--- src/rtl/irrigation_pkg.sv ---
// ---------------------------------------------------------------------------
// irrigation_pkg : shared encodings for the irrigation sensor front-end
// Rev 1.0
// ---------------------------------------------------------------------------
`default_nettype none

package irrigation_pkg;

  typedef enum logic [1:0] {
    ST_IDLE   = 2'd0,
    ST_REQ_M  = 2'd1,
    ST_REQ_L  = 2'd2,
    ST_UPDATE = 2'd3
  } state_t;

  localparam logic       CH_MOIST = 1'b0;
  localparam logic       CH_LIGHT = 1'b1;

  localparam logic [1:0] LT_NIGHT = 2'b00;
  localparam logic [1:0] LT_DUSK  = 2'b01;
  localparam logic [1:0] LT_DAY   = 2'b10;

  localparam logic [7:0] M_SAFE   = 8'd255;

  // Bright test first so inverted thresholds resolve to day.
  function automatic logic [1:0] light_class(input logic [7:0] light,
                                             input logic [7:0] dark_th,
                                             input logic [7:0] bright_th);
    if (light >= bright_th)    return LT_DAY;
    else if (light < dark_th)  return LT_NIGHT;
    else                       return LT_DUSK;
  endfunction

endpackage

`default_nettype wire

--- src/rtl/sensor_avg.sv ---
// ---------------------------------------------------------------------------
// sensor_avg : box-car moisture accumulator over 2**AVG_LOG2 samples
// Rev 1.0
// ---------------------------------------------------------------------------
`default_nettype none

module sensor_avg #(
  parameter int AVG_LOG2 = 2
) (
  input  logic       clk,
  input  logic       rst_n,
  input  logic       clr,
  input  logic       add,
  input  logic [7:0] din,
  output logic       done,
  output logic [7:0] avg
);

  localparam int c_AW = 8 + AVG_LOG2;
  localparam int c_CW = AVG_LOG2 + 1;
  localparam logic [c_CW-1:0] c_FULL = c_CW'(1 << AVG_LOG2);

  logic [c_AW-1:0] r_acc;
  logic [c_CW-1:0] r_cnt;

  // done holds until the owner clears; the accumulator never sees a sample past full.
  always_ff @(posedge clk) begin
    if (!rst_n || clr) begin
      r_acc <= '0;
      r_cnt <= '0;
    end else if (add) begin
      r_acc <= r_acc + c_AW'(din);
      r_cnt <= r_cnt + 1'b1;
    end
  end

  assign done = (r_cnt == c_FULL);
  assign avg  = 8'(r_acc >> AVG_LOG2);

endmodule

`default_nettype wire

--- src/rtl/sensor_sampler.sv ---
// ---------------------------------------------------------------------------
// sensor_sampler : periodic ADC moisture/light sampling with safe fallback
// Rev 1.0   Option: LIGHT_HYST_EN (two-round agreement before l_thresh moves)
// ---------------------------------------------------------------------------
`default_nettype none

module sensor_sampler
  import irrigation_pkg::*;
#(
  parameter int AVG_LOG2 = 2,
  parameter int PERIOD_W = 16,
  parameter int TIMEOUT  = 255
) (
  input  logic                clk,
  input  logic                rst_n,
  input  logic [PERIOD_W-1:0] sample_period,
  input  logic [7:0]          l_dark_th,
  input  logic [7:0]          l_bright_th,
  output logic                adc_req,
  output logic                adc_ch,
  input  logic [7:0]          adc_data,
  input  logic                adc_ack,
  output logic [7:0]          m_sense,
  output logic [7:0]          l_sense,
  output logic [1:0]          l_thresh,
  output logic                sense_valid,
  output logic                timeout_err
);

  localparam int c_WW = $clog2(TIMEOUT + 1);
  localparam logic [c_WW-1:0] c_WAIT_LAST = c_WW'(TIMEOUT - 1);

  state_t              r_state;
  logic [PERIOD_W-1:0] r_period_cnt;
  logic [c_WW-1:0]     r_wait_cnt;
`ifdef LIGHT_HYST_EN
  logic [1:0]          r_pend_cls;
  logic                r_pend_ok;
`endif

  logic       w_in_req;
  logic       w_timeout;
  logic       w_avg_add;
  logic       w_avg_clr;
  logic       w_avg_done;
  logic [7:0] w_avg;
  logic [1:0] w_cls;

  assign w_in_req  = (r_state == ST_REQ_M) || (r_state == ST_REQ_L);
  // An ack on the final wait cycle is taken as a result, not a timeout.
  assign w_timeout = w_in_req && adc_req && !adc_ack && (r_wait_cnt == c_WAIT_LAST);
  assign w_avg_add = (r_state == ST_REQ_M) && adc_req && adc_ack;
  assign w_avg_clr = w_timeout || ((r_state == ST_UPDATE) && w_avg_done);
  assign w_cls     = light_class(l_sense, l_dark_th, l_bright_th);

  sensor_avg #(.AVG_LOG2(AVG_LOG2)) u_avg (
    .clk  (clk),
    .rst_n(rst_n),
    .clr  (w_avg_clr),
    .add  (w_avg_add),
    .din  (adc_data),
    .done (w_avg_done),
    .avg  (w_avg)
  );

  always_ff @(posedge clk) begin
    if (!rst_n) begin
      r_state      <= ST_IDLE;
      r_period_cnt <= '0;
      r_wait_cnt   <= '0;
      adc_req      <= 1'b0;
      adc_ch       <= CH_MOIST;
      m_sense      <= M_SAFE;
      l_sense      <= '0;
      l_thresh     <= LT_NIGHT;
      sense_valid  <= 1'b0;
      timeout_err  <= 1'b0;
`ifdef LIGHT_HYST_EN
      r_pend_cls   <= LT_NIGHT;
      r_pend_ok    <= 1'b0;
`endif
    end else begin
      sense_valid <= 1'b0;
      case (r_state)
        ST_IDLE: begin
          if (r_period_cnt == '0) begin
            r_state <= ST_REQ_M;
            adc_ch  <= CH_MOIST;
          end else begin
            r_period_cnt <= r_period_cnt - 1'b1;
          end
        end

        // First cycle in a request state raises adc_req, so req is low for a
        // cycle after every ack and acks are honoured only while req is high.
        ST_REQ_M, ST_REQ_L: begin
          if (!adc_req) begin
            adc_req    <= 1'b1;
            r_wait_cnt <= '0;
          end else if (adc_ack) begin
            adc_req <= 1'b0;
            if (r_state == ST_REQ_M) begin
              r_state <= ST_REQ_L;
              adc_ch  <= CH_LIGHT;
            end else begin
              l_sense <= adc_data;
              r_state <= ST_UPDATE;
            end
          end else if (w_timeout) begin
            adc_req      <= 1'b0;
            timeout_err  <= 1'b1;
            l_thresh     <= LT_NIGHT;
            r_state      <= ST_IDLE;
            r_period_cnt <= sample_period;
`ifdef LIGHT_HYST_EN
            r_pend_ok    <= 1'b0;
`endif
          end else begin
            r_wait_cnt <= r_wait_cnt + 1'b1;
          end
        end

        ST_UPDATE: begin
`ifdef LIGHT_HYST_EN
          if (r_pend_ok && (w_cls == r_pend_cls))
            l_thresh <= w_cls;
          r_pend_cls <= w_cls;
          r_pend_ok  <= 1'b1;
`else
          l_thresh <= w_cls;
`endif
          if (w_avg_done)
            m_sense <= w_avg;
          sense_valid  <= 1'b1;
          timeout_err  <= 1'b0;
          r_state      <= ST_IDLE;
          r_period_cnt <= sample_period;
        end

        default: r_state <= ST_IDLE;
      endcase
    end
  end

endmodule

`default_nettype wire

--- config.mk ---
export PLATFORM = asap7
export DESIGN_NAME = sensor_sampler
export DESIGN_NICKNAME = d
export VERILOG_FILES = /design/src/rtl/irrigation_pkg.sv /design/src/rtl/sensor_avg.sv /design/src/rtl/sensor_sampler.sv
export SDC_FILE = /design/constraint.sdc
export NUM_CORES = 1
export LEC_CHECK = 0
export BUFFER_PORTS_ARGS = -buffer_cell BUFx4_ASAP7_75t_R
export CORE_ASPECT_RATIO = 1.4
export CORE_MARGIN = 3
export CORE_UTILIZATION = 63
export CORNER = TC
export DETAILED_ROUTE_END_ITERATION = 6
export GPL_TIMING_DRIVEN = 0
export PLACE_DENSITY = 0.88
export REMOVE_ABC_BUFFERS = 1
export SYNTH_ARGS = -nofsm -noshare
export SYNTH_HDL_FRONTEND = slang
export SYNTH_HIERARCHICAL = 1
export SYNTH_MINIMUM_KEEP_SIZE = 0
export SYNTH_SLANG_ARGS = --single-unit
--- constraint.sdc ---
# times in ps, capacitances in fF
create_clock -name clk -period 675 [get_ports clk]
set_clock_uncertainty 15 [all_clocks]
set_input_delay 33.75 -clock clk [delete_from_list [all_inputs] [get_ports clk]]
set_output_delay 33.75 -clock clk [all_outputs]
set_load 2 [all_outputs]
---- Word-level counts from Yosys, hierarchy flattened ----
Index checks and enable logic that the tools add are counted.
W data, S select, Z words.
word-level totals
  logic and storage cells ................. 89
  output and inout bits ................... 22
  input port bits ......................... 43
  flip-flop bits (word level) ............. 61
cells by class
  add/sub/neg operators ................... 4
  multiplexer cells ....................... 32
  eq/ne operators ......................... 15
  magnitude comparators ................... 2
  reduce and logical (&&, ||, !) cells .... 23
  bitwise logic cells ..................... 1
operators by type and width
  operator                 number
  $mux W16                 4
  $pmux W16 S3             1
  $mux W8                  3
  $ne A2 B2 Y1 const B     9
  $logic_not A16 Y1        1
  $sub A16 B1 Y16 const B  1
  $mux W2                  7
  $mux W1                  13
  $reduce_and A4 Y1        3
  $add A10 B8 Y10          1
  $add A8 B1 Y8 const B    1
  $eq A8 B8 Y1 const B     1
  $ge A8 B8 Y1             1
  $lt A8 B8 Y1             1
  $logic_and A1 B1 Y1      6
  $pmux W2 S3              1
  $reduce_and A3 Y1        2
  $reduce_and A5 Y1        1
  $eq A2 B2 Y1 const B     2
  $pmux W1 S2              2
  $pmux W2 S2              1
  $reduce_bool A2 Y1       2
  $add A3 B1 Y3 const B    1
  $eq A3 B3 Y1 const B     1
  other kinds (8)          11

---- Logic depth before layout (Yosys ltp) ----
Gate-level depths: netlist of run 1.
  depth in word-level cells ............... 9
  gate-level depth with buffers ........... 11
  gate-level depth less buffers ........... 9

---- Modules after synthesis ----
Netlist of run 1, hierarchy kept.
modules (own cells, without submodules)
  module          area an instance (um^2)  cells each  sequential area each (um^2)  times used
  sensor_sampler  40.664                   324         13.997                       1
  sensor_avg      15.980                   134         3.791                        1

---- Least setup slack after synthesis of run 1 ----
Ideal clock, no wire load.
  path kind ............................... register to register
  start point ............................. register r_wait_cnt[2]
  end point ............................... register u_avg.r_acc[6]
  stages on the path, launching flop included .. 11
  period minus slack after synthesis ...... 338.9 ps
  slack ................................... 336.1 ps
  arrival time ............................ 318.6 ps
  buffers on the path ..................... 1
  setup time .............................. 5.2 ps
  data required time ...................... 654.8 ps
  path through ............................ DFFHQNx1 -> OR5x1 -> OR3x1 -> NOR2x1 -> AO21x1 -> INVx1 -> AND2x2 -> BUFx2 -> NAND2x1 -> AOI211x1 -> AO31x2
on the way
  longest elaborated chain between the ends .. 4
ends and longest elaborated chain
  item                    RTL line               RTL
  start, declared         sensor_sampler.sv:35   logic [c_WW-1:0] r_wait_cnt;
  start signal, assigned  sensor_sampler.sv:119  r_wait_cnt <= r_wait_cnt + 1'b1;
  $eq A8 B8 Y1            sensor_sampler.sv:51   assign w_timeout = w_in_req && adc_req && !adc_ack && (r_wait_cnt == c_WAIT_LAST);
  $logic_and A1 B1 Y1     sensor_sampler.sv:51
  $logic_or A1 B1 Y1      sensor_sampler.sv:53   assign w_avg_clr = w_timeout || ((r_state == ST_UPDATE) && w_avg_done);
  net w_avg_clr           sensor_sampler.sv:44   logic w_avg_clr;
  $logic_or A1 B1 Y1      sensor_avg.sv:28       if (!rst_n || clr) begin
  end signal, assigned    sensor_avg.sv:32       r_acc <= r_acc + c_AW'(din);
  end, declared           sensor_avg.sv:23       logic [c_AW-1:0] r_acc;
The timed path passes the listed nets, and every way through them passes these cells.
A chain may end at the register's enable or synchronous reset.

---- Worst setup path after layout of run 1 ----
  start point ............................. register r_state[0]
  end point ............................... register u_avg.r_cnt[2]
on the way
  elaborated cells on any way between the ends .. 12
  those cells by class .................... 3 x eq/ne; 9 x reduce/logical
RTL lines
  item                               RTL line               RTL
  start, declared                    sensor_sampler.sv:33   state_t r_state;
  start signal, assigned             sensor_sampler.sv:68   r_state <= ST_IDLE;
  start signal, assigned             sensor_sampler.sv:87   r_state <= ST_REQ_M;
  start signal, assigned             sensor_sampler.sv:103  r_state <= ST_REQ_L;
  $eq A2 B1 Y1                       sensor_sampler.sv:52   assign w_avg_add = (r_state == ST_REQ_M) && adc_req && adc_ack;
  $logic_and A1 B1 Y1 (2 in series)  sensor_sampler.sv:52
  net w_avg_add                      sensor_sampler.sv:43   logic w_avg_add;
  end signal, assigned               sensor_avg.sv:33       r_cnt <= r_cnt + 1'b1;
  end, declared                      sensor_avg.sv:24       logic [c_CW-1:0] r_cnt;
The timed path passes the listed nets, and every way through them passes these cells.

==> results of run 1 <==
## power breakdown
group	internal, mW	total, mW	leakage, nW	switching (mW)
clock network	0.0464	0.0865	2.29	0.0401
logic	0.100	0.202	47.6	0.102
registers	0.130	0.145	13.4	0.0156
## final timing paths
check	slack, ps	end	cells past startpoint	startpoint
max	282	u_avg/r_cnt[2]	6	r_state[0]
min	2	r_period_cnt[13]	3	sample_period[13]
max reg2reg	282	u_avg/r_cnt[2]	6	r_state[0]
min reg2reg	39	r_wait_cnt[6]	1	r_wait_cnt[6]
## cells by family (layout without fill, tap and decap cells)
family / after synthesis / after routing / share of synthesized area, %
xor gates and xnor gates: 16 / 16 / 4.53
DFF: 61 / 61 / 31.4
and+or+nand+nor: 146 / 146 / 24.0
adders and majority gates: 7 / 7 / 1.75
AOI/OAI and AO/OA: 143 / 143 / 29.6
buffers and inverters: 85 / 146 / 8.70
## metrics by stage
step / hold slack, ps / util (%) / instances / cell area (sq um)
3_3_place_gp: 38.3 / 73.7 / 574 / 63.2
4_1_cts: 0.792 / 76.3 / 596 / 65.4
2_1_floorplan: 20.6 / - / 430 / 54.3
5_1_grt: 0.386 / 76.6 / 599 / 65.6
3_5_place_dp: 38.9 / 73.7 / 574 / 63.2
6_report: 2.25 / 76.6 / 599 / 65.6
## state kept, by name, summed over array words and instances, names as in the netlist
signal,cells
adc_req,1
timeout_err,1
r_wait_cnt,8
sense_valid,1
u_avg/r_cnt,3
u_avg/r_acc,10
adc_ch,1
l_sense,8
l_thresh,2
m_sense,8
r_state,2
r_period_cnt,16
## final cells by class
type / instances / area [sq um] / area share (%)
clock buffers: 14 / 1.68 / 2.55
multi-input cells: 312 / 33.9 / 51.7
repair buffers: 73 / 7.19 / 11.0
clock inverters: 2 / 0.146 / 0.222
inverters: 57 / 2.58 / 3.93
well taps: 80 / 2.33 / 3.55
flip-flops and latches: 61 / 17.8 / 27.1
## tightest hold or removal path: cells and delay by family
family	cells	cell delay, ps
AOI/OAI and AO/OA	2	38
buffers and inverters	1	22
## cell usage in the layout (no fill, tap or decap), types with 2 or more instances in the layout
cell type / instances
BUFx4: 73
DFFHQNx1: 61
INVx1: 52
AO21x1: 43
NAND2x1: 35
AND2x2: 26
AND3x1: 26
OA211x2: 22
OR2x2: 15
OA21x2: 15
OAI21x1: 14
OR3x1: 13
NOR2x1: 11
XNOR2x2: 11
BUFx2: 11
AOI21x1: 10
AO22x1: 9
AO32x1: 8
AOI211x1: 7
MAJx2: 6
AND4x1: 5
OR4x1: 5
XOR2x2: 5
AND4x2: 4
AO221x1: 4
INVx2: 4
AO31x2: 3
OA22x2: 3
BUFx10: 3
INVx3: 3
AND5x2: 2
AO211x2: 2
## layer usage
layer / GRT usage, % / routed length (microns) / vias up / share of wire [%]
M1: - / - / 1706 / -
M2: 10.7 / 395 / 2290 / 33
M3: 12.5 / 620 / 197 / 52
M4: 2.29 / 98 / 55 / 8.2
M5: 3.27 / 86 / 0 / 7.2
M6: 0 / 0 / 0 / 0
M7: 0 / 0 / - / 0
## what timing repair did
item / 4_1_cts / 5_1_grt
hold endpoints to repair: 6 / 3
hold buffers: 6 / 3
resized for setup: 0 / 0
==> results.tsv, run 1 <==
metric	value	unit
synth_ff_type	DFFHQNx1	
cp_cell_sequence	INVx1, AND4x1, INVx1, OR3x1, XNOR2x2, AND2x2	
finalSetupViolations	0	
hp-class	input pin to register	
diodes	0	
portBuffers	64	
clkTransAtPathRegs	22	ps
postRouteAntennaNets	0	
synthTopCellsByArea	DFFHQNx1 (31%), AO21x1 (6.6%), NAND2x1 (5.4%)	
fillers	413	
yosysMostFrequentCell	DFFHQNx1	
critPathSlowestCell	AND4x1	
std_cell_rows	40	
drt_pass1_iterations	3	
start_kind	register	
netlist.area_leader.share	31.4	%
clkLatencyLatePin	62	ps
clk_path_buf_depth	2	
cts_setup_buffers	0	
clock_sinks	61	
root_buffer	BUFx4	
cp_num_buf_inv	2	
drc	0	
slew_headroom	26.1	%
vias	4248	
die_h	17.2	microns
grt_pass1_wl	1890	microns
drt_iter0_markers	135	
netlist.top_cell.by_area	DFFHQNx1	
drive_gt1_share	41.0	%
outcome	completed	
syn_to_final_growth	15.9	%
critPathKind	register to register	
ys_seq_area_share	31.4	%
async_reset_ff_share	0	%
rsz0062_at_grt	no	
grt_max_degree	39	
total_power	0.434	mW
cpLargestDelayFamily	simple AND/OR/NAND/NOR gates	
synth.distinct_cells	40	
grt-ovfl-total	0	
place.gp.congestion	0.564	
nets	558	
worst_ir_drop_vdd	0.00267	V
synthTopCellsByCount	DFFHQNx1 (61), INVx1 (52), AO21x1 (43), NAND2x1 (35)	
crit_top_cell	INVx1	
cellLeakagePower	63.3	nW
ys_seq_elements	61	
min_period	393	ps
start_util	66.1	%
routed_via_density	7.09	
wl_per_cell	2.01	microns
ys.warnings.count	33	
core_area	85.7	sq um
crit_required	710	ps
htreeDepth	3	
routed_wl	1200	microns
dieArea	241	sq um
worst_pin_slew	236	ps
cts_buffers	9	
cts_tree	built	
io_pins	65	
syn-mean-instance-area	0.124	sq um
cpPeakStageDelay	87	ps
syn_area	56.6	sq um
final_max_slew_viol_count	0	
end_kind	register	
die_w	14.0	microns
grt_usage	5.92	%
worstPathArrival	428	ps
maxCapViolCount	0	
clock.fmax	2550	MHz
setup_ws	282	ps
tns	0	ps
dp_hpwl	932	microns
pre_cts_ws	281	ps
p_per_area	6620	nW/um^2
finalHoldViolCount	0	
netlist_instances	458	
period_share	58.2	%
worstPathMaxFanout	16	
first_global_vias	4016	
No activity file was read; power rests on OpenSTA's default activity.
==> run 2: changes to the inputs <==
- CORE_UTILIZATION: 63 -> 58
- PLACE_DENSITY: 0.88 -> 0.82
- clock period: 675 -> 390 ps (I/O delays scaled with it)
==> run 2 against run 1 <==
  * Critical path depth rose by 2
  * Sequential power rose by 73%
  * Combinational power rose by 75%
  * Design area rose by 2.6%
  * Core utilization fell by 5.1 points
  * Setup slack got worse by 280 ps
  * Clock power rose by 83%
  * Count of clock-buffer cells in the layout fell by 2
  * Maximum frequency rose by 2.0%
  * Wire length rose by 0.83%
  * Sequential share of layout area fell by 0.69 points
  * Largest cell class unchanged
==> results.tsv, run 2 (synthesis gave the netlist of run 1 again) <==
metric	value	unit	change
postRouteAntennaNets	0		unchanged
drt_iter0_markers	138		was 135
htreeDepth	3		unchanged
grt-ovfl-total	0		unchanged
total_power	0.763	mW	was 0.434 mW
outcome	completed		unchanged
start_kind	register		unchanged
first_global_vias	4148		was 4016
m3WireLength	630	microns	was 620 microns
core_area	94.3	sq um	was 85.7 sq um
std_cell_rows	42		was 40
io_pins	65		unchanged
routed_wl	1210	microns	was 1200 microns
reg_top3	r_period_cnt (16), u_avg/r_acc (10)		unchanged
fillers	526		was 413
end_kind	register		unchanged
layout_commonest_cell	BUFx4		unchanged
drc	0		unchanged
m2_length	400	microns	was 395 microns
diodes	0		unchanged
busiest_layer	M3		unchanged
dp_hpwl	928	microns	was 932 microns
worst_pin_slew	234	ps	was 236 ps
final_max_slew_viol_count	0		unchanged
slew_headroom	26.9	%	was 26.1%
finalSetupViolations	0		unchanged
largest_reg_flops	16		unchanged
setup_ws	5.06	ps	was 282 ps
grt_pass1_wl	1950	microns	was 1890 microns
top_register	r_period_cnt		unchanged
worstPathArrival	427	ps	was 428 ps
worst_ir_drop_vdd	0.00515	V	was 0.00267 V
die_h	17.7	microns	was 17.2 microns
cts_setup_buffers	0		unchanged
routed_via_density	6.85		was 7.09
drt_pass1_iterations	4		was 3
clkTransAtPathRegs	24	ps	was 22 ps
use_m3	12.2	%	was 12.5%
wl_per_cell	1.94	microns	was 2.01 microns
cts_buffers	9		unchanged
clock.fmax	2600	MHz	was 2550 MHz
min_period	385	ps	was 393 ps
fin_hold_ws	2.86	ps	was 2.25 ps
die_w	14.4	microns	was 14.0 microns
crit_required	432	ps	was 710 ps
tns	0	ps	unchanged
cts_tree	built		unchanged
start_util	60.1	%	was 66.1%
nets	578		was 558
period_share	98.7	%	was 58.2%
dieArea	254	sq um	was 241 sq um
hp-class	input pin to register		unchanged
placed_cell_area	63.3	sq um	was 63.2 sq um
cellLeakagePower	65.0	nW	was 63.3 nW
root_buffer	BUFx4		unchanged
utilization	71.4	%	was 76.6%
grtUsagem2	10.4	%	was 10.7%
finalHoldViolCount	0		unchanged
grt_usage	5.69	%	was 5.92%
critPathKind	register to register		unchanged
drive_gt1_share	43.4	%	was 41.0%
portBuffers	64		unchanged
clk_path_buf_depth	2		unchanged
final_cells	623		was 599
worstPathMaxFanout	13		was 16
layout_common_cells	BUFx4 (73), DFFHQNx1 (61), INVx1 (52), AO21x1 (43), NAND2x1 (35)		unchanged
pre_cts_ws	-1.51	ps	was 281 ps
final_area	67.4	sq um	was 65.6 sq um
post-place-cells	578		was 574
wl_m4	109	microns	was 98 microns
place.gp.congestion	0.556		was 0.564
grtUsagem4	2.53	%	was 2.29%
clock_sinks	61		unchanged
grt_max_degree	39		unchanged
vias	4267		was 4248
maxCapViolCount	0		unchanged
syn_to_final_growth	18.9	%	was 15.9%
p_per_area	11300	nW/um^2	was 6620 nW/um^2
clkLatencyLatePin	63	ps	was 62 ps
[run 2: worst paths after layout]
kind,startpoint,to,slack (ps),cells after the start
max,r_wait_cnt[1],u_avg/r_acc[9],5,8
max reg2reg,r_wait_cnt[1],u_avg/r_acc[9],5,8
min reg2reg,r_wait_cnt[6],r_wait_cnt[6],38,1
min,adc_data[5],l_sense[5],3,3
[run 2: worst max-delay path, cell delays in order (launching register included)]
cell and delay (ps):
DFFHQNx1 77, OR4x1 50, OR3x1 42, NOR2x1 24, AO21x1 21, INVx1 22
AND2x2 48, OA211x2 48, OR3x1 29
[run 2: repair_timing]
item                       4_1_cts  5_1_grt
hold endpoints to repair        24        5
setup endpoints to repair        0        1
resized for setup                0        1
hold buffers                    24        5
[run 2: final cells by class]
type,count,area (sq um),area share [%]
multi-input cells,312,33.9,50.4
flip-flops and latches,61,17.8,26.4
repair buffers,93,8.65,12.8
inverters,57,2.58,3.83
well taps,84,2.45,3.64
clock buffers,12,1.63,2.42
clock inverters,4,0.321,0.476
[run 2: power breakdown]
group / total [mW] / switching (mW) / internal, mW
Clock: 0.158 / 0.0735 / 0.0846
Combinational: 0.353 / 0.177 / 0.176
Sequential: 0.251 / 0.0270 / 0.224
[run 2: metal layers]
layer | vias up | part of all wire [%]
M7 | - | 0
M1 | 1746 | -
M2 | 2267 | 33
M5 | 2 | 5.8
M6 | 0 | 0
M3 | 191 | 52
M4 | 61 | 9.0
==> run 3: changes to the inputs <==
- GPL_TIMING_DRIVEN: 0 -> not set
==> run 3 against run 2 <==
  * Count of clock-buffer cells in the layout is 2 higher
  * Critical endpoint unchanged
  * Die area stayed put
  * Core utilization rose by 0.40 points
  * Sequential power is essentially flat
  * Combinational power is 3% higher
  * Global-route usage about the same
  * Hold slack better by 1.4 ps
  * Setup slack better by 30 ps
  * Final cell count is 0.80% higher
  * Critical path type unchanged
==> results.tsv, run 3 (synthesis gave the netlist of run 1 again) <==
metric	value	unit	change
rsz0062_at_grt	no		
drc	0		unchanged
drt_iter0_markers	136		was 138
cpLargestDelayFamily	simple AND/OR/NAND/NOR gates		unchanged
wl_m4	115	microns	was 109 microns
clkTransAtPathRegs	20	ps	was 24 ps
root_buffer	BUFx4		unchanged
clkLatencyLatePin	62	ps	was 63 ps
place.gp.congestion	0.551		was 0.556
core_area	94.3	sq um	unchanged
die_w	14.4	microns	unchanged
clock_sinks	61		unchanged
worstPathMaxFanout	13		unchanged
cp_num_buf_inv	1		unchanged
period_share	91.0	%	was 98.7%
io_pins	65		unchanged
syn_to_final_growth	19.6	%	was 18.9%
crit_required	432	ps	about the same
r2r_slack	35	ps	was 5 ps
critPathSlowestCell	DFFHQNx1		unchanged
m3WireLength	630	microns	unchanged
drt_pass1_iterations	4		unchanged
routed_via_density	6.97		was 6.85
diodes	0		unchanged
crit_top_cell	OR3x1		unchanged
outcome	completed		unchanged
std_cell_rows	42		unchanged
tns	0	ps	unchanged
worst_pin_slew	135	ps	was 234 ps
cts_resized	0		unchanged
grt-ovfl-total	0		unchanged
dieArea	254	sq um	unchanged
reg2reg_depth	8		unchanged
p_per_area	11200	nW/um^2	was 11300 nW/um^2
drive_gt1_share	43.8	%	was 43.4%
cts_buffers	9		unchanged
dp_hpwl	967	microns	was 928 microns
finalSetupViolations	0		unchanged
min_period	355	ps	was 385 ps
first_global_vias	4098		was 4148
start_kind	register		unchanged
slew_headroom	57.8	%	was 26.9%
clk_path_buf_depth	2		unchanged
critPathKind	register to register		unchanged
layout_commonest_cell	BUFx4		unchanged
timing.rr.start	r_wait_cnt[2]		was r_wait_cnt[1]
wl_per_cell	1.96	microns	was 1.94 microns
cpPeakStageDelay	69	ps	was 77 ps
hp-class	input pin to register		unchanged
layout_common_cells	BUFx4 (73), DFFHQNx1 (61), INVx1 (52), AO21x1 (43), NAND2x1 (35)		unchanged
die_h	17.7	microns	unchanged
hold_depth	3		unchanged
grt_pass1_wl	1920	microns	was 1950 microns
end_kind	register		unchanged
portBuffers	64		unchanged
cellLeakagePower	66.1	nW	was 65.0 nW
worstPathArrival	397	ps	was 427 ps
r2r_end	u_avg/r_acc[9]		unchanged
m2_length	406	microns	was 400 microns
reg_top3	r_period_cnt (16), u_avg/r_acc (10)		unchanged
cts_hold_buf	20		was 24
finalHoldViolCount	0		unchanged
worst_ir_drop_vdd	0.00493	V	was 0.00515 V
cp_cell_sequence	OR5x1, OR3x1, NOR2x1, AO21x1, INVx1, AND2x2, OA211x2, OR3x1		was OR4x1, OR3x1, NOR2x1, AO21x1, INVx1, AND2x2, OA211x2, OR3x1
min_to	l_sense[7]		was l_sense[5]
htreeDepth	3		unchanged
total_power	0.756	mW	was 0.763 mW
cts_setup_buffers	0		unchanged
grt_usage	5.68	%	was 5.69%
start_util	60.1	%	unchanged
largest_reg_flops	16		unchanged
cts_tree	built		unchanged
worstHoldStart	adc_data[7]		was adc_data[5]
grt_max_degree	39		unchanged
top_register	r_period_cnt		unchanged
routed_wl	1230	microns	was 1210 microns
nets	585		was 578
postRouteAntennaNets	0		unchanged
final_max_slew_viol_count	0		unchanged
maxCapViolCount	0		unchanged
clock.fmax	2820	MHz	was 2600 MHz
vias	4376		was 4267
run 3: changes by cell type in the layout (fill, tap and decap cells not counted):
cell	before	now
INVx5	1	0
INVx3	4	1
AND4x2	5	4
AND4x1	4	5
BUFx2	30	27
BUFx10	1	3
BUFx24	1	0
BUFx3	0	11
run 3: stage by stage:
stage | utilization [%] | std cells | setup slack (ps) | hold slack (ps) | instance area, sq um
6_report | 71.8 | 628 | 34.9 | 4.22 | 67.7
5_1_grt | 71.8 | 628 | 25.0 | 0.292 | 67.7
4_1_cts | 71.4 | 623 | 36.0 | 0.579 | 67.4
3_5_place_dp | 68.1 | 589 | 42.1 | 37.9 | 64.2
3_3_place_gp | 68.1 | 589 | 45.1 | 37.5 | 64.2
2_1_floorplan | - | 430 | 36.7 | 6.35 | 54.3
run 3: worst reg2reg max path: cells and delay by family (launching register included):
kind,cells,stage delay [ps]
and+or+nand+nor,5,186
AOI/OAI and AO/OA,2,70
DFF,1,69
buffers and inverters,1,10
run 3: power breakdown:
part	switching, mW	total, mW	internal (mW)
clock network	0.0633	0.142	0.0784
logic	0.184	0.365	0.181
registers	0.0243	0.249	0.225
run 3: final cells by class:
cell class,instances,area [sq um]
Inverter,57,2.58
Fill cell,505,26.6
Tap cell,84,2.45
Multi-Input combinational cell,312,33.9
Sequential cell,61,17.8
Clock buffer,14,1.68
Timing Repair Buffer,100,9.32
run 3: worst max-delay path by stage:
stage | start | end | slack (ps) | cells past startpoint
after floorplan | r_state[0] | u_avg/r_cnt[2] | 37 | 6
after global placement | r_wait_cnt[2] | u_avg/r_acc[9] | 45 | 8
after detailed placement | r_wait_cnt[2] | u_avg/r_acc[9] | 42 | 8
after CTS | r_wait_cnt[2] | u_avg/r_acc[9] | 36 | 8
after global routing | r_wait_cnt[2] | u_avg/r_acc[9] | 25 | 8
final | r_wait_cnt[2] | u_avg/r_acc[9] | 35 | 8
run 3: per-layer routing:
| metal | GRT usage (%) | part of all wire (%) | vias to the layer above |
|---|---|---|---|
| M5 | 2.52 | 6.1 | 2 |
| M4 | 2.53 | 9.4 | 60 |
| M3 | 12.0 | 51 | 227 |
| M2 | 10.5 | 33 | 2329 |
| M6 | 0 | 0 | 0 |
| M7 | 0 | 0 | - |
| M1 | - | - | 1758 |
